This run uses the IHP SG13G2 PDK with a modified .lib file. The gates' delay, capacitance and power values were changed, so the results differ from those of the original IHP SG13G2. The other PDK files (.lef, .gds, wire RC) are unchanged.

--- src/rtl/ones_vector_enumerator.sv ---
`default_nettype none
// +----------------------------------------------------------------------------+
// | Module   : ones_vector_enumerator                                          |
// | Purpose  : Emits every WIDTH-bit vector holding exactly k set bits, in     |
// |            ascending numeric order, one vector per valid/ready handshake.  |
// | Options  : ONES_ENUM_SELFCHECK_EN adds a popcount/ordering checker and the |
// |            sticky chk_err output.                                          |
// | Revision : 1.0  initial release                                             |
// +----------------------------------------------------------------------------+

`ifdef ONES_ENUM_SELFCHECK_EN
// Population count of a WIDTH-bit vector.
module countOnes #(
  parameter int WIDTH = 5
) (
  input  logic [WIDTH-1:0]         in_i,
  output logic [$clog2(WIDTH+1)-1:0] cnt_o
);
  localparam int CW = $clog2(WIDTH+1);

  // Plain accumulate over all bit positions
  always_comb begin
    cnt_o = '0;
    for (int i = 0; i < WIDTH; i++) begin
      cnt_o = cnt_o + CW'(in_i[i]);
    end
  end
endmodule
`endif

module ones_vector_enumerator #(
  parameter  int WIDTH = 5,
  localparam int KW    = $clog2(WIDTH+1)
) (
  input  logic             clk,
  input  logic             rst,
  input  logic             start,
  input  logic [KW-1:0]    k,
  output logic             out_vld,
  input  logic             out_rdy,
  output logic [WIDTH-1:0] vec,
  output logic [WIDTH-1:0] idx,
  output logic             last,
  output logic             busy,
  output logic             err
`ifdef ONES_ENUM_SELFCHECK_EN
  ,
  output logic             chk_err
`endif
);

  // Shift amount must reach WIDTH+2 (trailing-zero count plus two).
  localparam int            SW      = KW + 1;
  localparam logic [KW:0]   WIDTH_K = (KW+1)'(WIDTH);

  typedef enum logic [0:0] {
    S_IDLE = 1'b0,
    S_RUN  = 1'b1
  } state_t;

  state_t             state_q, state_d;
  logic [WIDTH-1:0]   vec_q, vec_d;
  logic [WIDTH-1:0]   idx_q, idx_d;
  logic               last_q, last_d;
  logic [KW-1:0]      k_q, k_d;
  logic               err_q, err_d;

  // k ones packed at the LSB end: the first vector of a sequence.
  function automatic logic [WIDTH-1:0] low_ones(input logic [KW-1:0] kk);
    logic [WIDTH-1:0] m;
    m = '0;
    for (int i = 0; i < WIDTH; i++) begin
      m[i] = (i < int'(kk));
    end
    return m;
  endfunction

  // k ones packed at the MSB end: the final vector of a sequence.
  function automatic logic [WIDTH-1:0] high_ones(input logic [KW-1:0] kk);
    logic [WIDTH-1:0] m;
    m = '0;
    for (int i = 0; i < WIDTH; i++) begin
      m[i] = (i >= (WIDTH - int'(kk)));
    end
    return m;
  endfunction

  // Index of the lowest set bit (priority encoder, LSB wins).
  function automatic logic [SW-1:0] trailing_zeros(input logic [WIDTH:0] c);
    logic [SW-1:0] t;
    t = '0;
    for (int i = WIDTH; i >= 0; i--) begin
      if (c[i]) t = SW'(i);
    end
    return t;
  endfunction

  // Successor with the same popcount (Gosper's hack, divide replaced by shift)
  logic [WIDTH:0]  w_v, w_c, w_r, w_spill, w_next;
  logic [SW-1:0]   w_shamt;
  logic            w_next_is_last;

  always_comb begin
    w_v            = {1'b0, vec_q};
    w_c            = w_v & (-w_v);
    w_r            = w_v + w_c;
    w_shamt        = trailing_zeros(w_c) + SW'(2);
    w_spill        = (w_r ^ w_v) >> w_shamt;
    w_next         = w_r | w_spill;
    w_next_is_last = (w_next == {1'b0, high_ones(k_q)});
  end

  // State and datapath registers
  always_ff @(posedge clk) begin
    if (rst) begin
      state_q <= S_IDLE;
      vec_q   <= '0;
      idx_q   <= '0;
      last_q  <= 1'b0;
      k_q     <= '0;
      err_q   <= 1'b0;
    end else begin
      state_q <= state_d;
      vec_q   <= vec_d;
      idx_q   <= idx_d;
      last_q  <= last_d;
      k_q     <= k_d;
      err_q   <= err_d;
    end
  end

  // Next-state: accept start in IDLE, step the sequence on each handshake in RUN
  always_comb begin
    state_d = state_q;
    vec_d   = vec_q;
    idx_d   = idx_q;
    last_d  = last_q;
    k_d     = k_q;
    err_d   = 1'b0;
    case (state_q)
      S_IDLE: begin
        if (start) begin
          if ({1'b0, k} <= WIDTH_K) begin
            state_d = S_RUN;
            k_d     = k;
            vec_d   = low_ones(k);
            idx_d   = '0;
            last_d  = (k == '0) || ({1'b0, k} == WIDTH_K);
          end else begin
            err_d   = 1'b1;
          end
        end
      end
      S_RUN: begin
        if (out_rdy) begin
          if (last_q) begin
            // Sequence finished; clear the output registers for a clean IDLE.
            state_d = S_IDLE;
            vec_d   = '0;
            idx_d   = '0;
            last_d  = 1'b0;
          end else begin
            vec_d   = w_next[WIDTH-1:0];
            idx_d   = idx_q + WIDTH'(1);
            last_d  = w_next_is_last;
          end
        end
      end
      default: begin
        state_d = S_IDLE;
      end
    endcase
  end

  assign out_vld = (state_q == S_RUN);
  assign busy    = (state_q == S_RUN);
  assign vec     = vec_q;
  assign idx     = idx_q;
  assign last    = last_q;
  assign err     = err_q;

`ifdef ONES_ENUM_SELFCHECK_EN
  logic [KW-1:0]    w_cnt;
  logic             w_hs;
  logic             prev_vld_q;
  logic [WIDTH-1:0] prev_vec_q;
  logic             chk_err_q;

  countOnes #(.WIDTH(WIDTH)) u_count (
    .in_i  (vec_q),
    .cnt_o (w_cnt)
  );

  assign w_hs = (state_q == S_RUN) && out_rdy;

  // Sticky flag: wrong popcount or non-increasing vector on any handshake
  always_ff @(posedge clk) begin
    if (rst) begin
      prev_vld_q <= 1'b0;
      prev_vec_q <= '0;
      chk_err_q  <= 1'b0;
    end else if (w_hs) begin
      prev_vld_q <= !last_q;
      prev_vec_q <= vec_q;
      if ((w_cnt != k_q) || (prev_vld_q && (vec_q <= prev_vec_q))) begin
        chk_err_q <= 1'b1;
      end
    end
  end

  assign chk_err = chk_err_q;
`else
  // Checker not built: no extra state and no chk_err port.
`endif

endmodule
`default_nettype wire
--- config.mk ---
export PLATFORM = ihp-sg13g2
export DESIGN_NAME = ones_vector_enumerator
export DESIGN_NICKNAME = d
export VERILOG_FILES = /design/src/rtl/ones_vector_enumerator.sv
export SDC_FILE = /design/constraint.sdc
export NUM_CORES = 1
export LEC_CHECK = 0
export ABC_AREA = 1
export BUFFER_PORTS_ARGS = -buffer_cell sg13g2_buf_2
export CORE_AREA = 18 18 81 84
export CTS_BUF_LIST = sg13g2_buf_8
export CTS_CLUSTER_SIZE = 6
export DETAILED_ROUTE_END_ITERATION = 12
export DIE_AREA = 0 0 99 102
export LIB_FILES = /design/modified/sg13g2_stdcell_typ_1p20V_25C.lib
export MAX_ROUTING_LAYER = Metal4
export PLACE_DENSITY = 0.75
export SLEW_MARGIN = 20
export SYNTH_ARGS = -nofsm -noshare
export SYNTH_HDL_FRONTEND = slang
export SYNTH_SLANG_ARGS = --single-unit
--- constraint.sdc ---
create_clock -name clk -period 0.84 [get_ports clk]
set_input_delay 0.126 -clock clk [delete_from_list [all_inputs] [get_ports clk]]
set_output_delay 0.126 -clock clk [all_outputs]
set_load 0.01 [all_outputs]
--- ihp-sg13g2_excerpts/config.mk ---
# Excerpt of ihp-sg13g2/config.mk
# A value set with ?= is a default, which the design's own settings replace.
export DONT_USE_CELLS += \
sg13g2_lgcp_1 \
sg13g2_sighold \
sg13g2_slgcp_1 \
sg13g2_dfrbp_2
export IO_PLACER_V ?= Metal2
export IO_PLACER_H ?= Metal3
export MIN_ROUTING_LAYER    ?= Metal2
export MAX_ROUTING_LAYER    ?= Metal5
--- ihp-sg13g2_excerpts/tech.lef ---
# Excerpt of ihp-sg13g2/lef/sg13g2_tech.lef
LAYER Metal1
  TYPE ROUTING ;
  DIRECTION HORIZONTAL ;
  PITCH 0.42 ;
  WIDTH 0.16 ;
END Metal1
LAYER Metal2
  TYPE ROUTING ;
  DIRECTION VERTICAL ;
  PITCH 0.48 ;
  WIDTH 0.20 ;
END Metal2
LAYER Metal3
  TYPE ROUTING ;
  DIRECTION HORIZONTAL ;
  PITCH 0.42 ;
  WIDTH 0.20 ;
END Metal3
LAYER Metal4
  TYPE ROUTING ;
  DIRECTION VERTICAL ;
  PITCH 0.48 ;
  WIDTH 0.20 ;
END Metal4
LAYER Metal5
  TYPE ROUTING ;
  DIRECTION HORIZONTAL ;
  PITCH 0.42 ;
  WIDTH 0.20 ;
END Metal5
# Excerpt of ihp-sg13g2/lef/sg13g2_stdcell.lef
SITE CoreSite
  CLASS CORE ;
  SIZE 0.48 BY 3.78 ;
END CoreSite
--- ihp-sg13g2_excerpts/setRC.tcl ---
# Excerpt of ihp-sg13g2/setRC.tcl
# kohm/um and pF/um, for estimates until the routed wires are extracted.
set_layer_rc -layer Metal2 -resistance 2.53519E-03 -capacitance 1.69121E-04
set_layer_rc -layer Metal3 -resistance 1.54329E-03 -capacitance 1.82832E-04
set_layer_rc -layer Metal4 -resistance 6.31424E-04 -capacitance 1.66454E-04
set_layer_rc -layer Metal5 -resistance 6.84051E-04 -capacitance 8.57431E-05
set_wire_rc -signal -resistance 2.07259E-03 -capacitance 1.73072E-04
set_wire_rc -clock -resistance 2.48603E-03 -capacitance 1.44812E-04
--- ihp-sg13g2_excerpts/modified/cells.lib ---
/* modified .lib (not the original values) */
/* Excerpt of the modified library that the flow read. Cells: for some kinds of gate, the type with
   the most total area after synthesis of the first run. It also covers part of the worst setup path
   after layout of the first run. Some of that path's arcs have their delay table, with only the
   index points near the path's slews and loads. Where several tables fit an arc's edges, the
   slowest sets its delay; tables that set no delay on this path are left out. The other tables are
   samples, cut to their first index points. Everything else is left out. */
/* /design/modified/sg13g2_stdcell_typ_1p20V_25C.lib (modified) */
library (sg13g2_stdcell_typ_1p20V_25C) {
  delay_model : table_lookup;
  capacitive_load_unit (1,pf);
  leakage_power_unit : "1pW";
  time_unit : "1ns";
  voltage_unit : "1V";
  input_threshold_pct_fall : 50;
  input_threshold_pct_rise : 50;
  nom_voltage : 1.2;
  output_threshold_pct_fall : 50;
  output_threshold_pct_rise : 50;
  slew_lower_threshold_pct_fall : 20;
  slew_lower_threshold_pct_rise : 20;
  slew_upper_threshold_pct_fall : 80;
  slew_upper_threshold_pct_rise : 80;
  power_lut_template (POWER_7x7ds1) {
    variable_1 : input_transition_time;
    variable_2 : total_output_net_capacitance;
  }
  lu_table_template (TIMING_DELAY_7x7ds1) {
    variable_1 : input_net_transition;
    variable_2 : total_output_net_capacitance;
  }
  power_lut_template (passive_POWER_7x1ds1) {
    variable_1 : input_transition_time;
  }
  cell (sg13g2_a21oi_1) {
    area : 9.072;
    cell_leakage_power : 301.075;
    pin (Y) {
      direction : "output";
      function : "!((A1*A2)+B1)";
      max_capacitance : 0.3;
      timing () {
        related_pin : "B1";
        timing_sense : negative_unate;
        timing_type : combinational;
        when : "(A1 * !A2)";
        cell_fall (TIMING_DELAY_7x7ds1) {
          index_1 ("0.0186, 0.0966");
          index_2 ("0.001, 0.0234, 0.039");
          values ( \
            "0.012021, 0.0401507, 0.0589032", \
            "0.0237862, 0.0650824, 0.0854723" \
          );
        }
      }
    }
    pin (A1) {
      direction : "input";
      capacitance : 0.0039181;
    }
    pin (A2) {
      direction : "input";
      capacitance : 0.00396434;
    }
    pin (B1) {
      direction : "input";
      capacitance : 0.00374178;
    }
  }
  cell (sg13g2_and2_1) {
    area : 9.072;
    cell_leakage_power : 290.357;
    pin (X) {
      direction : "output";
      function : "(A*B)";
      max_capacitance : 0.3;
      timing () {
        related_pin : "A";
        timing_sense : positive_unate;
        timing_type : combinational;
        cell_rise (TIMING_DELAY_7x7ds1) {
          index_1 ("0.0186, 0.0966, 0.174");
          index_2 ("0.001, 0.0234");
          values ( \
            "0.0450823, 0.0918558", \
            "0.0669713, 0.114407", \
            "0.0813355, 0.129333" \
          );
        }
      }
    }
    pin (A) {
      direction : "input";
      capacitance : 0.00236458;
    }
    pin (B) {
      direction : "input";
      capacitance : 0.00235859;
    }
  }
  cell (sg13g2_buf_1) {
    area : 7.2576;
    cell_leakage_power : 202.983;
    pin (X) {
      direction : "output";
      function : "A";
      max_capacitance : 0.3;
      timing () {
        related_pin : "A";
        timing_sense : positive_unate;
        timing_type : combinational;
        cell_fall (TIMING_DELAY_7x7ds1) {
          index_1 ("0.0186, 0.0966, 0.174");
          index_2 ("0.001, 0.0234, 0.039");
          values ( \
            "0.0326729, 0.0668924, 0.0885199", \
            "0.0529984, 0.0881243, 0.109793", \
            "0.065361, 0.101348, 0.123084" \
          );
        }
      }
    }
    pin (A) {
      direction : "input";
      capacitance : 0.00251236;
    }
  }
  cell (sg13g2_dfrbpq_1) {
    area : 48.9888;
    cell_leakage_power : 1266.08;
    pin (Q) {
      direction : "output";
      function : "IQ";
      max_capacitance : 0.3;
    }
    pin (CLK) {
      direction : "input";
      capacitance : 0.00318513;
      internal_power () {
        rise_power (passive_POWER_7x1ds1) {
          index_1 ("0.0186, 0.0966");
          values ( \
            "0.0104945, 0.0101275" \
          );
        }
      }
    }
    pin (D) {
      direction : "input";
      capacitance : 0.00163256;
    }
    pin (RESET_B) {
      direction : "input";
      capacitance : 0.00584966;
    }
    ff (IQ,IQN) {
      clear : "RESET_B'";
      clocked_on : "CLK";
      next_state : "D";
    }
  }
  cell (sg13g2_dfrbpq_2) {
    area : 50.8032;
    pin (Q) {
      direction : "output";
      function : "IQ";
      max_capacitance : 0.6;
      timing () {
        related_pin : "CLK";
        timing_sense : non_unate;
        timing_type : rising_edge;
        cell_rise (TIMING_DELAY_7x7ds1) {
          index_1 ("0.0186, 0.0966");
          index_2 ("0.001, 0.0468, 0.078");
          values ( \
            "0.144032, 0.205751, 0.243211", \
            "0.176324, 0.238035, 0.275467" \
          );
        }
      }
    }
    pin (CLK) {
      direction : "input";
      capacitance : 0.00319592;
    }
    pin (D) {
      direction : "input";
      capacitance : 0.00163677;
    }
    pin (RESET_B) {
      direction : "input";
      capacitance : 0.00590033;
    }
    ff (IQ,IQN) {
      clear : "RESET_B'";
      clocked_on : "CLK";
      next_state : "D";
    }
  }
  cell (sg13g2_inv_1) {
    area : 5.4432;
    cell_leakage_power : 135.457;
    pin (Y) {
      direction : "output";
      function : "!(A)";
      max_capacitance : 0.3;
      internal_power () {
        related_pin : "A";
        rise_power (POWER_7x7ds1) {
          index_1 ("0.0186, 0.0966");
          index_2 ("0.001, 0.0234");
          values ( \
            "0.0013969, 0.00179633", \
            "0.00139649, 0.00157398" \
          );
        }
      }
    }
    pin (A) {
      direction : "input";
      capacitance : 0.00332624;
    }
  }
  cell (sg13g2_inv_4) {
    area : 10.8864;
    pin (Y) {
      direction : "output";
      function : "!(A)";
      max_capacitance : 1.2;
      timing () {
        related_pin : "A";
        timing_sense : negative_unate;
        timing_type : combinational;
        cell_fall (TIMING_DELAY_7x7ds1) {
          index_1 ("0.0186, 0.0966");
          index_2 ("0.001, 0.0936");
          values ( \
            "0.0110599, 0.0490377", \
            "0.0217466, 0.0800204" \
          );
        }
      }
    }
    pin (A) {
      direction : "input";
      capacitance : 0.0130165;
    }
  }
  cell (sg13g2_nand2_1) {
    area : 7.2576;
    cell_leakage_power : 108.057;
    pin (Y) {
      direction : "output";
      function : "!(A*B)";
      max_capacitance : 0.3;
      timing () {
        related_pin : "A";
        timing_sense : negative_unate;
        timing_type : combinational;
        cell_rise (TIMING_DELAY_7x7ds1) {
          index_1 ("0.0186, 0.0966");
          index_2 ("0.001, 0.0234, 0.039");
          values ( \
            "0.0129493, 0.0495104, 0.0741547", \
            "0.0249122, 0.0738224, 0.0993459" \
          );
        }
      }
      internal_power () {
        related_pin : "B";
        rise_power (POWER_7x7ds1) {
          index_1 ("0.0186, 0.0966");
          index_2 ("0.001, 0.0234, 0.039");
          values ( \
            "0.00237851, 0.00255841, 0.00252831", \
            "0.00219249, 0.00239242, 0.00239876" \
          );
        }
      }
    }
    pin (A) {
      direction : "input";
      capacitance : 0.00279935;
    }
    pin (B) {
      direction : "input";
      capacitance : 0.00288878;
    }
  }
  cell (sg13g2_nor2_1) {
    area : 7.2576;
    cell_leakage_power : 191.553;
    pin (Y) {
      direction : "output";
      function : "!(A+B)";
      max_capacitance : 0.3;
      timing () {
        related_pin : "B";
        timing_sense : negative_unate;
        timing_type : combinational;
        cell_rise (TIMING_DELAY_7x7ds1) {
          index_1 ("0.0186, 0.0966");
          index_2 ("0.001, 0.0234");
          values ( \
            "0.030836, 0.146059", \
            "0.0507369, 0.176774" \
          );
        }
      }
    }
    pin (A) {
      direction : "input";
      capacitance : 0.00294946;
    }
    pin (B) {
      direction : "input";
      capacitance : 0.00283149;
    }
  }
  cell (sg13g2_o21ai_1) {
    area : 9.072;
    cell_leakage_power : 176.03;
    pin (Y) {
      direction : "output";
      function : "!((A1+A2)*B1)";
      max_capacitance : 0.3;
      timing () {
        related_pin : "A1";
        timing_sense : negative_unate;
        timing_type : combinational;
        cell_rise (TIMING_DELAY_7x7ds1) {
          index_1 ("0.0186, 0.0966");
          index_2 ("0.001, 0.0234");
          values ( \
            "0.0401049, 0.134176", \
            "0.057209, 0.153619" \
          );
        }
      }
    }
    pin (A1) {
      direction : "input";
      capacitance : 0.00401214;
    }
    pin (A2) {
      direction : "input";
      capacitance : 0.00397531;
    }
    pin (B1) {
      direction : "input";
      capacitance : 0.00381946;
    }
  }
  cell (sg13g2_tiehi) {
    area : 7.2576;
    cell_leakage_power : 78.9699;
    pin (L_HI) {
      direction : "output";
      function : "1";
    }
  }
}
The following results are with the modified .lib, not the original.
Yosys cells after proc, flatten, opt, wreduce, memory -nomap -nowiden

Cells that the tools add are included.

Bits in registers: 16
Bits in latches: 0
RAM bits: 0
ROM bits: 0
Bits of input ports: 7
Output and inout port bits: 14
Logic and storage cells: 65
Memories: 0

Add/sub/neg operators: 5
Multiply operators: 0
Divide/modulo/power cells: 0
Order comparisons: 11
Equal/unequal tests: 5
Shifts and indexed selects: 1
Multiplexer cells: 27
Bitwise operators: 5
Reductions and logical operators: 5

Operator list:

| operator              | number |
|---|---|
| $mux W5               | 8 |
| $pmux W5 S2           | 2 |
| $mux W4               | 3 |
| $mux W1               | 9 |
| $mux W3               | 3 |
| $ge A3 B4 Y1 const A  | 2 |
| $add A5 B6 Y6         | 1 |
| $and A5 B6 Y6         | 1 |
| $eq A6 B5 Y1          | 1 |
| $lt A1 B3 Y1 const A  | 2 |
| $lt A2 B3 Y1 const A  | 2 |
| $ne A2 B2 Y1 const B  | 3 |
| $neg A5 Y6            | 1 |
| $or A6 B6 Y6          | 1 |
| $reduce_and A3 Y1     | 2 |
| $shr A6 B4 Y6         | 1 |
| $xor A6 B5 Y6         | 1 |
| $add A5 B1 Y5 const B | 1 |
| $add A4 B2 Y4 const B | 1 |
| $ge A1 B4 Y1 const A  | 1 |
| $ge A2 B4 Y1 const A  | 1 |
| $ge A4 B4 Y1 const A  | 1 |
| $pmux W1 S2           | 2 |
| $sub A3 B3 Y4 const A | 1 |
| 7 further kinds       | 8 |

Logic depth before layout (Yosys ltp)

Gate-level depths: netlist of the first run.

Word-level depth: 15
Gate-level depth with buffers: 16
Gate-level depth less buffers: 16

Worst setup path before layout of the first run

OpenSTA, ideal clock, no wires.

Path kind: flip-flop to flip-flop
Start point: register vec_q[1] (netlist: vec[1])
End point: register last_q (netlist: last)
Library setup time: 0.101 ns
Data arrival time: 0.634 ns
Data required time: 0.739 ns
Slack: 0.104 ns
Cell stages (with the launch flop): 14
Path buffers: 0
Clock period less this slack: 0.736 ns
Cell sequence: dfrbpq_1 > inv_4 > nand2_2 > nand2_2 > a21oi_1 > inv_1 > nand2_2 > nand2_1 > a21o_1 > a21oi_1 > nand3_1 > nand2_1 > nand2_1 > a21oi_1

Cells in the longest elaborated chain, start to end: 15
Elaborated cells between the ends (all ways): 17
Those cells by class: 3 x add/sub; 1 x eq/ne; 1 x shift; 9 x mux; 3 x bitwise

RTL lines:

| what                     | line | text |
|---|---|---|
| start: declaration       | 62   | `logic [WIDTH-1:0] vec_q, vec_d;` |
| start signal: assignment | 124  | `vec_q <= vec_d;` |
| $neg A5 Y6               | 105  | `w_c = w_v & (-w_v);` |
| $and A5 B6 Y6            | 105  |  |
| $mux W3 (3 in a row)     | 93   | `if (c[i]) t = SW'(i);` |
| $mux W4 (3 in a row)     | 93   |  |
| $add A4 B2 Y4            | 107  | `w_shamt = trailing_zeros(w_c) + SW'(2);` |
| $shr A6 B4 Y6            | 108  | `w_spill = (w_r ^ w_v) >> w_shamt;` |
| $or A6 B6 Y6 (*)         | 109  | `w_next = w_r \| w_spill;` |
| $eq A6 B5 Y1 (*)         | 110  | `w_next_is_last = (w_next == {1'b0, high_ones(k_q)});` |
| $mux W1 (*)              | 156  | `if (last_q) begin` |
| $mux W1 (*)              | 155  | `if (out_rdy) begin` |
| $pmux W1 S2 (*)          | 140  | `case (state_q)` |
| end signal: assignment   | 126  | `last_q <= last_d;` |
| end: declaration         | 64   | `logic last_q, last_d;` |

Mark *: on every way between the ends. The rest lies on a longest branch, timed or not. The select of a mux whose other input is x is not followed.
A chain may end at the register's enable or synchronous reset.

Final worst setup path of the first run

Start point: register vec_q[1] (netlist: vec[1])
End point: register vec_q[1] (netlist: vec[1])

Cells in the longest elaborated chain, start to end: 14
Elaborated cells between the ends (all ways): 16
Those cells by class: 3 x add/sub; 1 x shift; 9 x mux; 3 x bitwise

RTL lines:

| what                 | line |
|---|---|
| $neg A5 Y6           | 105 |
| $and A5 B6 Y6        | 105 |
| $mux W3 (3 in a row) | 93 |
| $mux W4 (3 in a row) | 93 |
| $add A4 B2 Y4        | 107 |
| $shr A6 B4 Y6        | 108 |
| $or A6 B6 Y6 (*)     | 109 |
| $mux W5 (*)          | 156 |
| $mux W5 (*)          | 155 |
| $pmux W5 S2 (*)      | 140 |

Marked as above.

Use of the excerpt's cells after synthesis of the first run

Cells by type:

| cell type        | number | area (sq um) |
|---|---|---|
| dfrbpq_1         | 16     | 783.8 |
| nand2_1          | 37     | 268.5 |
| inv_1            | 27     | 147.0 |
| a21oi_1          | 16     | 145.2 |
| o21ai_1          | 12     | 108.9 |
| nor2_1           | 10     | 72.6 |
| inv_4            | 2      | 21.8 |
| buf_1            | 2      | 14.5 |
| and2_1           | 1      | 9.1 |
| tiehi            | 1      | 7.3 |
| other types (11) | 42     | 437.3 |
| all cells        | 166    | 2,015.8 |

Cell delays on the worst setup path of the routed design of the first run

Extracted parasitics: loads include the wires, and delays are computed at the effective capacitance, not at the whole load.

Path kind: flip-flop to flip-flop
Launch clock arrival: 0.0822 ns

Arc by arc:

| cell type | arc    | edge in and out | wire delay to the input (ns) | slew at the input (ns) | fanout | load (pF) | cell delay (ns) | arrival at the output (ns) |
|---|---|---|---|---|---|---|---|---|
| dfrbpq_2  | CLK->Q | rise->rise      | 0.0000                       | 0.0142                 | 5      | 0.0313    | 0.1829          | 0.2651 |
| inv_4     | A->Y   | rise->fall      | 0.0003                       | 0.0639                 | 5      | 0.0250    | 0.0300          | 0.2954 |
| buf_1     | A->X   | fall->fall      | 0.0004                       | 0.0217                 | 1      | 0.0044    | 0.0387          | 0.3345 |
| buf_1     | A->X   | fall->fall      | 0.0000                       | 0.0146                 | 1      | 0.0051    | 0.0379          | 0.3724 |
| buf_1     | A->X   | fall->fall      | 0.0000                       | 0.0156                 | 1      | 0.0057    | 0.0390          | 0.4115 |
| buf_1     | A->X   | fall->fall      | 0.0001                       | 0.0167                 | 1      | 0.0052    | 0.0385          | 0.4501 |
| buf_1     | A->X   | fall->fall      | 0.0001                       | 0.0158                 | 1      | 0.0046    | 0.0374          | 0.4875 |
| buf_1     | A->X   | fall->fall      | 0.0000                       | 0.0147                 | 1      | 0.0040    | 0.0362          | 0.5237 |
| buf_1     | A->X   | fall->fall      | 0.0000                       | 0.0137                 | 1      | 0.0040    | 0.0360          | 0.5598 |
| buf_1     | A->X   | fall->fall      | 0.0000                       | 0.0138                 | 1      | 0.0057    | 0.0386          | 0.5984 |
| buf_1     | A->X   | fall->fall      | 0.0001                       | 0.0167                 | 1      | 0.0100    | 0.0459          | 0.6444 |
| o21ai_1   | A1->Y  | fall->rise      | 0.0002                       | 0.0246                 | 1      | 0.0041    | 0.0543          | 0.6988 |
| a21oi_1   | B1->Y  | rise->fall      | 0.0000                       | 0.0484                 | 1      | 0.0042    | 0.0213          | 0.7202 |
| nor2_1    | B->Y   | fall->rise      | 0.0000                       | 0.0296                 | 1      | 0.0050    | 0.0546          | 0.7748 |

Data arrival time: 0.7748 ns
Data required time: 0.8147 ns
Slack: 0.0399 ns

The following results are with the modified .lib, not the original.
==> reports/results.ini, run 1 <==
[final_layout]
antennaDiodeCount = 0
layout-drive-gt1-share_pct = 20.1
nNetsFinal = 238
area_growth_pct = 29.9
final.fill_count = 211

[clock_tree]
numClockSinks = 16
holdBufCountCts = 0
clk_transition_reported_paths_ns = 0.01
cts_buffer_depth = 2
htree_levels = 2
clockRootBuffer = buf_8
clkLatencyLatePin_ns = 0.08
cts_tree = built
cts_buffers = 5

[timing]
fin_skew_ns = 0.000773
finalCritPeriodShare_pct = 95.2
fmax_ghz = 1.25
setup_viol = 0
fin_ws_ns = 0.0399
drv_fanout = 0
maxSlewViolCount = 0
fin_crit_ns = 0.800
hold_viol_final = 0
worst_pin_slew_ns = 0.124
slew_headroom_pct = 95.1

[die]
fp.dieW_um = 99
top_level_ports = 21
tap-cell-count = 0
start_util_pct = 50.3
die_h_um = 102
fp.coreArea_um2 = 4010
dieArea_um2 = 10100
rows = 17

[setup_path]
arrival_ns = 0.77
critical_path_class = flop to flop
endpoint_kind = flop
cp.required_ns = 0.81
cp_max_fo = 5
start_kind = flop

[global_route]
grt_pass1_vias = 1151
grt_max_degree = 8
grtUsageTotal_pct = 8.31
grt.overflow.total = 0
grt_pass1_wl_um = 6720
antenna_found_initial = 0

[power_and_ir_drop]
finalPower_w = 0.00213
leakagePower_nw = 157
ir_worst_vdd_v = 0.00655
power_density_nw_per_um2 = 815

[status]
status = finished, final reports clean

[route]
detailroute.via_count = 1279
dr_wl_metal3_um = 1530
vias_per_cell = 5.59
postRouteWirelength_um = 4480
wl_metal2_um = 2500
dr.first_iter.drc_count = 97
wl_metal4_um = 446
dr.pass1.iters = 4
drcViolationCount = 0
post_drt_wl_per_cell_um = 19.6
ant_nets = 0

[place]
portBuffers = 20
place_ws_ns = 0.0484
hpwl_um = 3220
finalWeightedCongestion = 0.608

[logic_synthesis]
synth_area_per_cell_um2 = 12.1
synth_cells = 166
syn_area_um2 = 2020
ys_ff_latch = 16
ys_types = 21
ys_warn_count = 1
synth_seq_area_share_pct = 38.9

[job]
cap_violations = 0

[hold_path]
hold_path_class = primary input to flop

-- path summary, 6_finish.rpt --
kind	from	to	slack [ns]	cells past startpoint
max reg2reg	vec[1]	vec[1]	0.04	13
max	vec[1]	vec[1]	0.04	13
min	rst	idx[4]	0.14	2
min reg2reg	idx[4]	idx[4]	0.25	2
-- metal layers --
layer | global-route usage, % | part of all wire (%)
Metal2 | 17.1 | 56
Metal3 | 7.92 | 34
Metal4 | 0 | 10
Metal5 | - | 0
-- through the flow --
stage / TNS (ns) / std cells / hold WS [ns] / cell area [um^2] / util [%]
finish: 0 / 229 / 0.136 / 2620 / 65.3
global route: -0.0438 / 229 / 0.134 / 2620 / 65.3
CTS: 0 / 211 / 0.133 / 2460 / 61.4
detailed placement: 0 / 206 / 0.222 / 2340 / 58.4
global placement: 0 / 206 / 0.221 / 2340 / 58.4
floorplan: 0 / 181 / 0.192 / 2120 / -
-- what timing repair did --
action	in CTS	in global routing
gates resized for setup	0	9
setup endpoints to repair	0	1
setup buffers	0	18
-- cell usage in the layout (no fill, tap or decap), types with 3 or more instances in the layout --
cell      instances
nand2_1          33
tiehi            16
a21oi_1          15
dfrbpq_1         13
inv_1            26
dfrbpq_2          3
nand3_1          19
nand2_2           8
buf_1            25
buf_2            20
a21oi_2           3
o21ai_1          12
a21o_1            4
nand3b_1          3
nor2_1           10
buf_8             5
nor2_2            3
-- logic make-up after synthesis --
group / after synthesis / share of synthesized area (%)
buffers and inverters: 32 / 9.45
and+or+nand+nor: 82 / 34.0
AOI/OAI and AO/OA: 35 / 17.3
other: 1 / 0.360
DFF: 16 / 38.9
-- sequential cells by signal, indices dropped and copies added (netlist names) --
name	cells
idx	5
vec	5
k_q	3
busy	1
err	1
last	1
-- cell usage after synthesis --
cell type	n	area (um^2)
a21o_1	4	50.8
a21oi_1	16	145
a21oi_2	2	29.0
a221oi_1	1	14.5
and2_1	1	9.07
buf_1	2	14.5
dfrbpq_1	16	784
inv_1	27	147
inv_2	1	7.26
inv_4	2	21.8
nand2_1	37	269
nand2_2	4	43.5
nand2b_1	2	18.1
nand3_1	19	172
nand3b_1	3	38.1
nand4_1	2	21.8
nor2_1	10	72.6
nor2_2	3	32.7
nor2b_1	1	9.07
o21ai_1	12	109
tiehi	1	7.26
-- final cells by class --
class	instances	area (um^2)	share of cell area, %
clock buffer	5	118	4.50
inverter	30	178	6.79
multi-input combinational	117	1050	40.3
sequential	16	789	30.1
tie	16	116	4.44
timing repair buffer	45	363	13.9
-- worst max-delay path: stages (launching register included) --
cell and delay, ns:
dfrbpq_2 0.18, inv_4 0.03, buf_1 0.04, buf_1 0.04, buf_1 0.04, buf_1 0.04, buf_1 0.04, buf_1 0.04
buf_1 0.04, buf_1 0.04, buf_1 0.05, o21ai_1 0.05, a21oi_1 0.02, nor2_1 0.05
-- power breakdown --
group	switching [W]	internal, W
clock	0.000222	0.000443
combinational	0.000249	0.000156
sequential	0.0000287	0.00104
No activity file was read; power rests on OpenSTA's default activity.
==> run 2: changes to the inputs <==
PLACE_DENSITY = not set   (was 0.75)
PLACE_DENSITY_LB_ADDON = 0.25   (was not set)
clock period = 0.9 ns   (was 0.84 ns; I/O delays follow)
The following results are with the modified .lib, not the original.
==> run 2 against run 1 <==
Fmax hardly changed. Clock power is 7.1% lower. Sequential power is 6% lower. Critical path depth is 3 higher. Critical endpoint is now last. First-iteration DRC count is 7.2% lower. Non-clock buffer count is 22 lower. Final cell count is 9.6% lower. Via count is 10% lower. Power is 9.7% lower. Sequential share of layout area is 2.1 points higher. Largest power group unchanged. Clock-buffer cell count stayed put.
==> reports/results.ini, run 2 (synthesis gave the netlist of run 1 again) <==
[timing]
setup_viol = 0  ; unchanged
fin_tns_setup_ns = 0  ; unchanged
maxSlewViolCount = 0  ; unchanged
grt_setup_unrepaired = no
finalCritPeriodShare_pct = 89.0  ; -6.3 points
fin_skew_ns = 0.00152  ; +0.000751 ns
worst_pin_slew_ns = 0.141  ; +0.0179 ns
drv_fanout = 0  ; unchanged
slew_headroom_pct = 94.4  ; -0.71 points
hold_viol_final = 0  ; unchanged
fmax_ghz = 1.25  ; about the same
timing.hold.ws_ns = 0.138  ; +0.00208 ns
fin_crit_ns = 0.801  ; +0.000520 ns

[global_route]
antenna_found_initial = 0  ; unchanged
grt_max_degree = 9  ; +1
grt_pass1_vias = 1180  ; +2.5%
grtUsageTotal_pct = 8.29  ; -0.014 points
grt.overflow.total = 0  ; unchanged
grt_pass1_wl_um = 6720  ; +0.10%

[setup_path]
reg2reg_from = vec[1]
reg2reg_slack_ns = 0.1  ; +0.06 ns
r2r-end = last
start_kind = flop
cp_max_fo = 5  ; unchanged
arrival_ns = 0.78  ; about the same
critical_path_class = flop to flop
endpoint_kind = flop
cp.required_ns = 0.88  ; +0.07 ns
ff2ff_path_depth = 16  ; +3

[status]
status = finished, final reports clean

[clock_tree]
cts_setup_buffers = 0  ; unchanged
cts_tree = built
cts_buffer_depth = 2  ; unchanged
numClockSinks = 16  ; unchanged
clkLatencyLatePin_ns = 0.08  ; about the same
clk_transition_reported_paths_ns = 0.02  ; about the same
htree_levels = 2  ; unchanged
cts_buffers = 5  ; unchanged
clockRootBuffer = buf_8

[place]
portBuffers = 20  ; unchanged
dp.cells = 202  ; -1.9%
hpwl_um = 3210  ; -0.38%
finalWeightedCongestion = 0.617  ; +1.6%

[power_and_ir_drop]
leakagePower_nw = 162  ; +2.8%
seqPwrFrac_pct = 51.5  ; +1.6 points
power_density_nw_per_um2 = 792  ; -2.8%
p_sw_w = 0.000434  ; -13%
sw_frac_of_total_pct = 22.5  ; -0.90 points
power_frac_clock_pct = 32.0  ; +0.9 points
power.internal_w = 0.00149  ; -8.6%
p_comb_share_pct = 16.4  ; -2.6 points
ir_worst_vdd_v = 0.0100  ; +53%

[route]
wl_metal2_um = 2180  ; -13%
dr.pass1.iters = 4  ; unchanged
post_drt_wl_per_cell_um = 18.8  ; -4.1%
vias_per_cell = 5.55  ; -0.70%
drcViolationCount = 0  ; unchanged
dr_wl_metal3_um = 1470  ; -4.1%
postRouteWirelength_um = 3880  ; -13%
detailroute.via_count = 1148  ; -10%
ant_nets = 0  ; unchanged
dr.first_iter.drc_count = 90  ; -7.2%
wl_metal4_um = 234  ; -48%

[die]
top_level_ports = 21  ; unchanged
tap-cell-count = 0  ; unchanged
die_h_um = 102  ; unchanged
dieArea_um2 = 10100  ; unchanged
fp.dieW_um = 99  ; unchanged
fp.coreArea_um2 = 4010  ; unchanged
start_util_pct = 50.3  ; unchanged
rows = 17  ; unchanged

[final_layout]
final_cell_mix = 37 x nand2_1, 27 x inv_1, 20 x buf_2, 19 x nand3_1
nNetsFinal = 216  ; -9.2%
layout-drive-gt1-share_pct = 18.4  ; -1.7 points
layout_commonest_cell = nand2_1
area_growth_pct = 20.7
final.fill_count = 251  ; +19%
layout.cells.non_filler = 207  ; -9.6%
fin_util_pct = 60.7  ; -4.6 points
antennaDiodeCount = 0  ; unchanged

[hold_path]
worstHoldEndpoint = idx[4]
hold_path_class = primary input to flop
min-delay-start = rst
hold_path_depth = 2  ; unchanged

[job]
cap_violations = 0  ; unchanged

==> run 2: cell type report <==
class / instances / area [um^2] / share of cell area [%]
Tie cell: 16 / 116 / 4.77
Inverter: 30 / 176 / 7.23
Multi-Input combinational cell: 117 / 1030 / 42.5
Clock buffer: 5 / 118 / 4.85
Sequential cell: 16 / 786 / 32.3
Timing Repair Buffer: 23 / 203 / 8.35
==> run 2: worst max-delay path, stage by stage (launching register included) <==
cell      delay [ns]
dfrbpq_1        0.21
inv_4           0.04
nand2_2         0.02
nand2_2         0.04
a21oi_1         0.04
inv_1           0.03
nand2_2         0.03
nand3_1         0.04
nand2_1         0.02
inv_1           0.02
nand2_1         0.04
nand2_1         0.03
nand2_1         0.02
nand3_1         0.04
nand2_1         0.02
nand2_1         0.03
a21oi_1         0.03
==> run 2: metal layers <==
metal | track usage [%] | up-vias | part of all wire, %
Metal3 | 8.25 | 53 | 38
Metal2 | 16.3 | 482 | 56
Metal5 | - | - | 0
Metal1 | - | 613 | -
Metal4 | 0.329 | 0 | 6.0
==> run 2: how the worst max path moves through the flow <==
| stage | startpoint | end | depth (start not counted) |
|---|---|---|---|
| CTS | vec[2] | last | 15 |
| global placement | vec[0] | last | 15 |
| global route | vec[0] | last | 15 |
| finish | vec[1] | last | 16 |
| floorplan | vec[1] | last | 13 |
| detailed placement | vec[2] | last | 15 |
==> run 2: per-stage QoR <==
step                      power [W]  setup slack (ns)  cell area, um^2
after floorplan             0.00122             0.164             2120
after detailed placement    0.00131             0.108             2310
after CTS                   0.00194             0.104             2430
after global placement      0.00131             0.116             2310
final                       0.00193            0.0994             2430
after global routing        0.00202           0.00364             2430
==> run 2: power groups by stage <==
stage | sequential, W | clock (W) | combinational [W]
3_3_place_gp | 0.000996 | 0 | 0.000311
2_1_floorplan | 0.000998 | 0 | 0.000218
3_5_place_dp | 0.000997 | 0 | 0.000316
5_1_grt | 0.000998 | 0.000665 | 0.000358
6_report | 0.000994 | 0.000618 | 0.000317
4_1_cts | 0.000993 | 0.000631 | 0.000317
==> run 2: what timing repair did <==
action / in CTS / in global routing
hold endpoints to repair: 0 / 0
gates resized for setup: 0 / 1
hold buffers: 0 / 0
setup endpoints to repair: 0 / 1
==> run 3: changes to the inputs <==
CTS_BUF_LIST = sg13g2_buf_2 sg13g2_buf_4 sg13g2_buf_8   (was sg13g2_buf_8)
The following results are with the modified .lib, not the original.
==> run 3 against run 2 <==
Sequential cell count did not move. Critical path depth did not move. Wire length rose by 0.46%. Utilization fell by 1.8 points. Via count fell by 0.17%. Clock skew rose by 0.0015 ns. Die area did not move. Sequential share of layout area rose by 0.99 points. Clock-buffer cell count did not move. Critical path type unchanged. Largest power group unchanged.
==> reports/results.ini, run 3 (synthesis gave the netlist of run 1 again) <==
[status]
status = finished, final reports clean

[route]
vias_per_cell = 5.54  ; -0.17%
post_drt_wl_per_cell_um = 18.8  ; +0.46%
dr.pass1.iters = 4  ; unchanged
drcViolationCount = 0  ; unchanged
detailroute.via_count = 1146  ; -0.17%
ant_nets = 0  ; unchanged
dr.first_iter.drc_count = 94  ; +4.4%
postRouteWirelength_um = 3900  ; +0.46%

[place]
hpwl_um = 3210  ; unchanged
finalWeightedCongestion = 0.617  ; unchanged
portBuffers = 20  ; unchanged
place_area_um2 = 2310  ; unchanged
place_ws_ns = 0.108  ; unchanged

[global_route]
grt.overflow.total = 0  ; unchanged
grtUsageTotal_pct = 8.35  ; +0.058 points
grt_pass1_vias = 1178  ; -0.17%
antenna_found_initial = 0  ; unchanged
metal2_usage_pct = 16.3  ; -0.047 points
grt_pass1_wl_um = 6710  ; -0.21%
busiest_layer = Metal2
grt_max_degree = 9  ; unchanged
use_metal3_pct = 8.44  ; +0.19 points
grt.metal4_usage_pct = 0.329  ; unchanged

[timing]
fin_ws_ns = 0.0948  ; -0.00463 ns
fin_tns_setup_ns = 0  ; unchanged
fmax_ghz = 1.24  ; -0.58%
hold_viol_final = 0  ; unchanged
slew_headroom_pct = 94.3  ; about the same
maxSlewViolCount = 0  ; unchanged
grt_setup_unrepaired = no
finalCritPeriodShare_pct = 89.5  ; +0.51 points
setup_viol = 0  ; unchanged
drv_fanout = 0  ; unchanged
fin_skew_ns = 0.00298  ; +0.00146 ns
fin_crit_ns = 0.805  ; +0.00463 ns
worst_pin_slew_ns = 0.143  ; +0.00187 ns

[clock_tree]
cts_buffers = 5  ; unchanged
clk_transition_reported_paths_ns = 0.03  ; about the same
clkLatencyLatePin_ns = 0.11  ; +0.03 ns
clockRootBuffer = buf_2
cts_setup_buffers = 0  ; unchanged
cts_tree = built
cts_buffer_depth = 2  ; unchanged
htree_levels = 2  ; unchanged
numClockSinks = 16  ; unchanged

[setup_path]
reg2reg_from = vec[1]
endpoint_kind = flop
critical_path_class = flop to flop
reg2reg_slack_ns = 0.09  ; about the same
ff2ff_path_depth = 16  ; unchanged
r2r-end = last
cp-startpoint = vec[1]
cp_max_fo = 5  ; unchanged
start_kind = flop
arrival_ns = 0.82  ; +0.04 ns
cp.required_ns = 0.91  ; +0.03 ns

[final_layout]
stdcell_area_um2 = 2360  ; -3.0%
final.fill_count = 260  ; +3.6%
multi_input_area_um2 = 1030  ; unchanged
area_growth_pct = 17.1
layout_commonest_cell = nand2_1
final_cell_mix = 37 x nand2_1, 27 x inv_1, 25 x buf_2, 19 x nand3_1
seq_area_um2 = 786  ; unchanged
nNetsFinal = 216  ; unchanged
layout-drive-gt1-share_pct = 18.4  ; unchanged
antennaDiodeCount = 0  ; unchanged

[hold_path]
hold_path_class = primary input to flop
worstHoldEndpoint = idx[4]
hold_path_depth = 2  ; unchanged
min-delay-start = rst

[power_and_ir_drop]
leakagePower_nw = 162  ; about the same
finalPower_w = 0.00158  ; -18%
sw_frac_of_total_pct = 24.7  ; +2.2 points
p_sw_w = 0.000391  ; -9.9%
ir_worst_vdd_v = 0.00924  ; -8.0%
power_frac_clock_pct = 17.3  ; -15 points
p_comb_share_pct = 20.1  ; +3.7 points
seqPwrFrac_pct = 62.6  ; +11 points
power_density_nw_per_um2 = 669  ; -16%
power.internal_w = 0.00119  ; -20%

[die]
start_util_pct = 50.3  ; unchanged
top_level_ports = 21  ; unchanged
tap-cell-count = 0  ; unchanged
fp.coreArea_um2 = 4010  ; unchanged
dieArea_um2 = 10100  ; unchanged
fp.dieW_um = 99  ; unchanged
rows = 17  ; unchanged
die_h_um = 102  ; unchanged

[job]
cap_violations = 0  ; unchanged

[run 3: cell count changes in the layout (fill, tap and decap cells not counted)]
cell	before	now
buf_2	20	25
buf_8	5	0
[run 3: power by group through the flow]
stage | clock, W | sequential (W) | combinational, W
final | 0.000273 | 0.000990 | 0.000317
after global routing | 0.000317 | 0.000993 | 0.000358
after CTS | 0.000284 | 0.000988 | 0.000317
after detailed placement | 0 | 0.000997 | 0.000316
after global placement | 0 | 0.000996 | 0.000311
after floorplan | 0 | 0.000998 | 0.000218
[run 3: worst max-delay path by stage]
stage               endpoint  slack, ns  depth (start not counted)
floorplan               last       0.16                         13
global placement        last       0.12                         15
detailed placement      last       0.11                         15
CTS                     last        0.1                         15
global route            last      0.002                         15
finish                  last       0.09                         16
[run 3: critical path, stage by stage, from the launching register on]
cell	delay (ns)
dfrbpq_1	0.22
inv_4	0.04
nand2_2	0.02
nand2_2	0.04
a21oi_1	0.04
inv_1	0.03
nand2_2	0.03
nand3_1	0.04
nand2_1	0.02
inv_1	0.02
nand2_1	0.04
nand2_1	0.03
nand2_1	0.02
nand3_1	0.04
nand2_1	0.02
nand2_1	0.03
a21oi_1	0.03
[run 3: stage by stage]
step	hold WS, ns	std cells	utilization (%)
2_1_floorplan	0.201	181	-
3_3_place_gp	0.220	202	57.7
3_5_place_dp	0.222	202	57.7
4_1_cts	0.102	207	58.8
5_1_grt	0.0969	207	58.9
6_report	0.108	207	58.9
[run 3: cell type report]
cell class                      instances  share of cell area [%]
Clock buffer                            5                    1.92
Inverter                               30                    7.46
Multi-Input combinational cell        117                    43.8
Sequential cell                        16                    33.3
Tie cell                               16                    4.92
Timing Repair Buffer                   23                    8.61
[run 3: routing by layer]
metal	part of all wire [%]	up-vias	routed length [um]
Metal1	-	612	-
Metal3	38	37	1480
Metal4	4.9	0	191
Metal2	57	497	2230
Metal5	0	-	0
[run 3: what timing repair did]
item                                    CTS  global route
gates resized for setup                   0             1
hold buffers                              0             0
endpoints found under the setup margin    0             1
endpoints found under the hold margin     0             0
